`config.mk`:
```
export PLATFORM = ihp-sg13g2
export DESIGN_NAME = dram_response_assembler
export DESIGN_NICKNAME = d
export VERILOG_FILES = /design/src/rtl/dram_response_assembler.sv
export SDC_FILE = /design/constraint.sdc
export NUM_CORES = 2
export LEC_CHECK = 0
export ABC_AREA = 1
export BUFFER_PORTS_ARGS = -buffer_cell sg13g2_buf_2
export CAP_MARGIN = 20
export CORE_ASPECT_RATIO = 1.2
export CORE_MARGIN = 25
export CORE_UTILIZATION = 40
export CTS_CLUSTER_DIAMETER = 120
export CTS_CLUSTER_SIZE = 6
export DETAILED_ROUTE_END_ITERATION = 16
export PLACE_DENSITY = 0.54
export SLEW_MARGIN = 20
export SYNTH_ARGS = -nofsm -noshare
export SYNTH_HDL_FRONTEND = slang
export SYNTH_SLANG_ARGS = --single-unit
```
`constraint.sdc`:
```
create_clock -name clk -period 3.26 [get_ports clk]
set_clock_uncertainty 0.1 [all_clocks]
set_input_delay 0.163 -clock clk [delete_from_list [all_inputs] [get_ports clk]]
set_output_delay 0.163 -clock clk [all_outputs]
set_load 0.03 [all_outputs]
```
`src/rtl/dram_response_assembler.sv`:
```
// rtl/dram_response_assembler.sv - reassembles out-of-order DRAM read beats into scratchpad rows
module dram_response_assembler #(
  parameter int ID_W   = 8,
  parameter int BEAT_W = 64,
  parameter int BEATS  = 8,
  parameter int SLOTS  = 4,
  parameter int ADDR_W = 10,
  parameter int MASK_W = 32
) (
  input  logic                       clk,
  input  logic                       n_rst,
  input  logic                       alloc_valid,
  input  logic [ID_W-4:0]            alloc_tag,
  input  logic [ADDR_W-1:0]          alloc_sram_addr,
  input  logic [MASK_W-1:0]          alloc_mask,
  output logic                       alloc_ready,
  input  logic                       dram_rsp_valid,
  input  logic [ID_W-1:0]            dram_rsp_id,
  input  logic [BEAT_W-1:0]          dram_rsp_data,
  output logic                       dram_rsp_ready,
  output logic                       sram_wr_valid,
  input  logic                       sram_wr_ready,
  output logic [ADDR_W-1:0]          sram_wr_addr,
  output logic [MASK_W-1:0]          sram_wr_mask,
  output logic [BEAT_W*BEATS-1:0]    sram_wr_data,
  output logic [ID_W-4:0]            sram_wr_tag,
  output logic                       rsp_err,
  output logic [$clog2(SLOTS):0]     rows_outstanding
);

  localparam int TAG_W  = ID_W - 3;
  localparam int ROW_W  = BEAT_W * BEATS;
  localparam int SLOT_W = $clog2(SLOTS);
  localparam int CNT_W  = SLOT_W + 1;

  typedef enum logic [1:0] {
    SLOT_FREE    = 2'd0,
    SLOT_FILLING = 2'd1,
    SLOT_READY   = 2'd2
  } slot_state_t;

  slot_state_t        state_q  [SLOTS];
  slot_state_t        state_d  [SLOTS];
  logic [TAG_W-1:0]   tag_q    [SLOTS];
  logic [TAG_W-1:0]   tag_d    [SLOTS];
  logic [ADDR_W-1:0]  addr_q   [SLOTS];
  logic [ADDR_W-1:0]  addr_d   [SLOTS];
  logic [MASK_W-1:0]  mask_q   [SLOTS];
  logic [MASK_W-1:0]  mask_d   [SLOTS];
  logic [BEATS-1:0]   bitmap_q [SLOTS];
  logic [BEATS-1:0]   bitmap_d [SLOTS];
  logic [ROW_W-1:0]   data_q   [SLOTS];
  logic [ROW_W-1:0]   data_d   [SLOTS];

  logic               lock_q, lock_d;
  logic [SLOT_W-1:0]  lock_slot_q, lock_slot_d;
  logic               err_q, err_d;
  logic [CNT_W-1:0]   cnt_q, cnt_d;
  logic               rsp_ready_q;

  logic               free_any, ready_any, hit;
  logic [SLOT_W-1:0]  free_idx, ready_idx, hit_idx, sel_idx;
  logic [TAG_W-1:0]   rsp_tag;
  logic [2:0]         beat_idx;
  logic               alloc_fire, beat_fire, wr_valid, wr_fire;
  logic [BEATS-1:0]   merged;

  assign rsp_tag  = dram_rsp_id[ID_W-1:3];
  assign beat_idx = dram_rsp_id[2:0];

  // Priority scans over registered slot state; iterating downward leaves the lowest index.
  always_comb begin
    free_any  = 1'b0;
    free_idx  = '0;
    ready_any = 1'b0;
    ready_idx = '0;
    hit       = 1'b0;
    hit_idx   = '0;
    for (int i = SLOTS - 1; i >= 0; i--) begin
      if (state_q[i] == SLOT_FREE) begin
        free_any = 1'b1;
        free_idx = SLOT_W'(i);
      end
      if (state_q[i] == SLOT_READY) begin
        ready_any = 1'b1;
        ready_idx = SLOT_W'(i);
      end
      if (state_q[i] == SLOT_FILLING && tag_q[i] == rsp_tag) begin
        hit     = 1'b1;
        hit_idx = SLOT_W'(i);
      end
    end
  end

  // Once a row is presented it stays locked so the write port sees stable fields.
  assign sel_idx    = lock_q ? lock_slot_q : ready_idx;
  assign wr_valid   = lock_q | ready_any;
  assign alloc_fire = alloc_valid & free_any;
  assign beat_fire  = dram_rsp_valid & rsp_ready_q;
  assign wr_fire    = wr_valid & sram_wr_ready;

  // Next-state for slots, output lock, error pulse and occupancy.
  always_comb begin
    state_d     = state_q;
    tag_d       = tag_q;
    addr_d      = addr_q;
    mask_d      = mask_q;
    bitmap_d    = bitmap_q;
    data_d      = data_q;
    lock_d      = lock_q;
    lock_slot_d = lock_slot_q;
    err_d       = 1'b0;
    merged      = bitmap_q[hit_idx] | (BEATS'(1) << beat_idx);

    // Allocation only ever takes a FREE slot, so a same-cycle beat cannot match it.
    if (alloc_fire) begin
      state_d[free_idx]  = SLOT_FILLING;
      tag_d[free_idx]    = alloc_tag;
      addr_d[free_idx]   = alloc_sram_addr;
      mask_d[free_idx]   = alloc_mask;
      bitmap_d[free_idx] = '0;
    end

    if (beat_fire) begin
      if (hit) begin
        err_d = bitmap_q[hit_idx][beat_idx];
        data_d[hit_idx][beat_idx*BEAT_W +: BEAT_W] = dram_rsp_data;
        bitmap_d[hit_idx] = merged;
        if (&merged) begin
          state_d[hit_idx] = SLOT_READY;
        end
      end else begin
        err_d = 1'b1;
      end
    end

    if (wr_fire) begin
      state_d[sel_idx] = SLOT_FREE;
      lock_d           = 1'b0;
    end else if (wr_valid) begin
      lock_d      = 1'b1;
      lock_slot_d = sel_idx;
    end

    cnt_d = cnt_q + CNT_W'(alloc_fire) - CNT_W'(wr_fire);
  end

  // Control registers: reset discards all in-flight rows and the output lock.
  always_ff @(posedge clk) begin
    if (!n_rst) begin
      for (int i = 0; i < SLOTS; i++) begin
        state_q[i] <= SLOT_FREE;
      end
      lock_q      <= 1'b0;
      lock_slot_q <= '0;
      err_q       <= 1'b0;
      cnt_q       <= '0;
      rsp_ready_q <= 1'b0;
    end else begin
      state_q     <= state_d;
      lock_q      <= lock_d;
      lock_slot_q <= lock_slot_d;
      err_q       <= err_d;
      cnt_q       <= cnt_d;
      rsp_ready_q <= 1'b1;
    end
  end

  // Payload registers need no reset; they are only observed while their slot is non-FREE.
  always_ff @(posedge clk) begin
    tag_q    <= tag_d;
    addr_q   <= addr_d;
    mask_q   <= mask_d;
    bitmap_q <= bitmap_d;
    data_q   <= data_d;
  end

  assign alloc_ready      = free_any;
  assign dram_rsp_ready   = rsp_ready_q;
  assign sram_wr_valid    = wr_valid;
  assign sram_wr_addr     = addr_q[sel_idx];
  assign sram_wr_mask     = mask_q[sel_idx];
  assign sram_wr_data     = data_q[sel_idx];
  assign sram_wr_tag      = tag_q[sel_idx];
  assign rsp_err          = err_q;
  assign rows_outstanding = cnt_q;

endmodule

```
==> results.json <==
{
  "clk_latency_ps": 460,
  "dp_hpwl_um": 362000,
  "yosys-top-cells-area": "dfrbpq_1, nand2_1, o21ai_1",
  "multiInputGateArea_um2": 55800,
  "wl_per_cell_um": 33.2,
  "max_clock_freq_mhz": 351,
  "die_width_um": 667,
  "synth.avg_cell_area_um2": 18.4,
  "die_y_um": 791,
  "synth.distinct_cells": 30,
  "num_vias": 81500,
  "worstSetupPathType": "reg -> out",
  "synth_largest_area_cell": "dfrbpq_1",
  "gp_congestion": 0.543,
  "clockBufferDepth": 4,
  "overflow": 0,
  "dpl-instance-area_um2": 204000,
  "synth-simple-area-share_pct": 12.3,
  "io_buffers": 689,
  "drive_gt1_share_pct": 10.4,
  "top_layer_used": "Metal5",
  "synth_comb_area_leader": "compound AO/OA/AOI/OAI gates",
  "powerDensity_nw_per_um2": 312,
  "layoutNonFillerInstCount": 14000,
  "crit_path_end_kind": "output pin",
  "status": "finished with violations",
  "seq_area_frac_synth_pct": 61.2,
  "grt_pass1_wl_um": 666000,
  "htreeDepth": 6,
  "synthMuxAreaShare_pct": 0,
  "cp.arrival_ps": 2580,
  "hold_class": "reg -> reg",
  "fin_area_um2": 227000,
  "synth_xor_area_share_pct": 0.127,
  "finalCriticalPeriod_ps": 2850,
  "start_kind": "register",
  "drv_fanout": 1,
  "rows": 195,
  "syn_inst": 9932,
  "fill_cells": 25700,
  "ir_worst_vdd_v": 0.0122,
  "core_area_um2": 454000,
  "antenna_found_initial": 10,
  "grt_pass1_vias": 83000,
  "tns_ps": 0,
  "nets": 14100,
  "cts.sinks": 2284,
  "seq_area_um2": 112000,
  "path_max_fanout": 8,
  "synth_top_area_share_pct": 61.2,
  "cp.required_ps": 3000,
  "first_pass_iters": 7,
  "relSlewSlack_pct": 72.8,
  "remaining_drc_errors": 0,
  "power_leakage_uw": 15.6,
  "netlist_area_um2": 183000,
  "synth_warnings": 1,
  "drv_slew": 0,
  "setup_viol": 0,
  "design.die.area_um2": 528000,
  "maxCapViolCount": 0,
  "finalHoldViolations": 0,
  "dr_wl_metal4_um": 11300,
  "antenna_left": 0,
  "area_growth_pct": 23.9,
  "start_util_pct": 40.3,
  "n_tap_cell": 0,
  "cts_root_buf": "buf_16",
  "ys_ff_latch": 2284,
  "post-route-period-util_pct": 87.4,
  "synth_compound_area_share_pct": 18.1,
  "vias_per_cell": 5.82,
  "wl_metal2_um": 239000,
  "grt_max_degree": 9,
  "dp.cells": 13400,
  "drt_wl_total_um": 465000,
  "wl_metal3_um": 213000,
  "drtIter0Drc": 4484,
  "clk_pin_slew_ps": 20,
  "violations": "fanout limit",
  "tritoncts": "built",
  "num_io_pins": 690,
  "cts_buffers": 455,
  "rsz0062_at_grt": "false",
  "tightest_slew_ps": 682,
  "grt_util_all_layers_pct": 10.9
}
## sequential cells by signal, indices dropped and copies added (netlist names)
| signal | flops |
|---|---|
| data_q | 2048 |
| mask_q | 128 |
| addr_q | 40 |
| bitmap_q | 32 |
| tag_q | 20 |
| state_q | 8 |
| rows_outstanding | 3 |
| lock_slot_q | 2 |
| dram_rsp_ready | 1 |
| lock_q | 1 |
| rsp_err | 1 |
## per-stage QoR
stage | power, uW | setup WS, ps | utilization (%) | hold slack [ps]
5_1_grt | 72200 | 5.12 | 49.9 | 27.8
3_3_place_gp | 41000 | 566 | 44.8 | 177
3_5_place_dp | 41100 | 354 | 44.8 | 181
6_report | 70700 | 412 | 49.9 | 185
2_1_floorplan | 40400 | 1750 | - | 95.2
4_1_cts | 70800 | 2.39 | 49.8 | 3.16
## routing by layer
layer   global-route usage [%]  vias up
Metal3                    18.4     1485
Metal5                  0.0547        -
Metal1                       -    41800
Metal4                   0.105       29
Metal2                    25.7    38200
## power by group
group,switching (uW),total (uW),internal [uW]
Combinational,1370,1910,535
Clock,9440,29800,20400
Sequential,217,39000,38800
Total,11000,70700,59700
## what timing repair did
action	CTS	global route
pin swaps	1	0
setup buffers	2	0
resized for setup	4	20
endpoints found under the hold margin	1027	0
cloned	0	0
hold buffers	121	0
endpoints found under the setup margin	82	230
## critical path, cell delays in order (launching register included)
cell	delay (ps)
dfrbpq_1	180
inv_1	70
nand2_1	60
o21ai_1	130
and2_1	120
a21oi_2	60
nor2_1	150
buf_8	150
buf_8	110
buf_1	220
buf_1	250
buf_1	250
a22oi_1	120
nand2_1	90
buf_2	140
## layout by cell type (no fill, tap or decap), types with 12 or more instances in the layout
master / n
a22oi_1: 1118
buf_1: 1287
nand2_1: 2864
xnor2_1: 12
inv_1: 153
nor2_2: 17
o21ai_1: 2267
buf_8: 34
buf_2: 835
dlygate4sd3_1: 121
nor2_1: 36
buf_4: 56
nand3_1: 41
dfrbpq_1: 2284
a21oi_1: 35
nand2_2: 39
buf_16: 458
tiehi: 2284
## layout make-up
cell class	instances	area share [%]
flip-flops and latches	2284	49.4
clock inverters	3	0.00881
tie cells	2284	7.32
multi-input cells	6480	24.6
diodes	2	0.00481
inverters	161	0.401
clock buffers	458	9.16
repair buffers	2333	9.06
## cells in the mapped netlist
master    count
nor2_1       36
nand4_1       3
a21oi_1      36
inv_8         1
nand3_1      41
buf_16        7
nor3_1        5
and2_1        5
nor2b_1      10
buf_1       271
o21ai_1    2267
buf_8       287
nor2_2       17
inv_1       152
nand2b_1      8
inv_4         1
nand2_2      39
buf_2       225
nand2_1    2864
tiehi         1
a21o_1        5
dfrbpq_1   2284
inv_2         7
xor2_1        4
nor3_2        4
a22oi_1    1118
xnor2_1      12
nor2b_2       4
buf_4       216
a21oi_2       2
## logic make-up (layout without fill, tap and decap cells)
family / Yosys count / after routing
AND/OR/NAND/NOR: 3036 / 3036
flip-flops: 2284 / 2284
XOR/XNOR: 16 / 16
AO/OA/AOI/OAI: 3428 / 3428
buffers and inverters: 1167 / 2955
other: 1 / 2286
## path summary, 6_finish.rpt
path / endpoint / slack [ps] / depth (start not counted) / startpoint
setup reg to reg: data_q[1470] / 550 / 18 / state_q[1]
hold / removal: data_q[632] / 180 / 2 / data_q[632]
hold reg to reg: data_q[632] / 180 / 2 / data_q[632]
setup / recovery: sram_wr_data[453] / 410 / 14 / state_q[0]
Power figures use the tool's default switching activity.
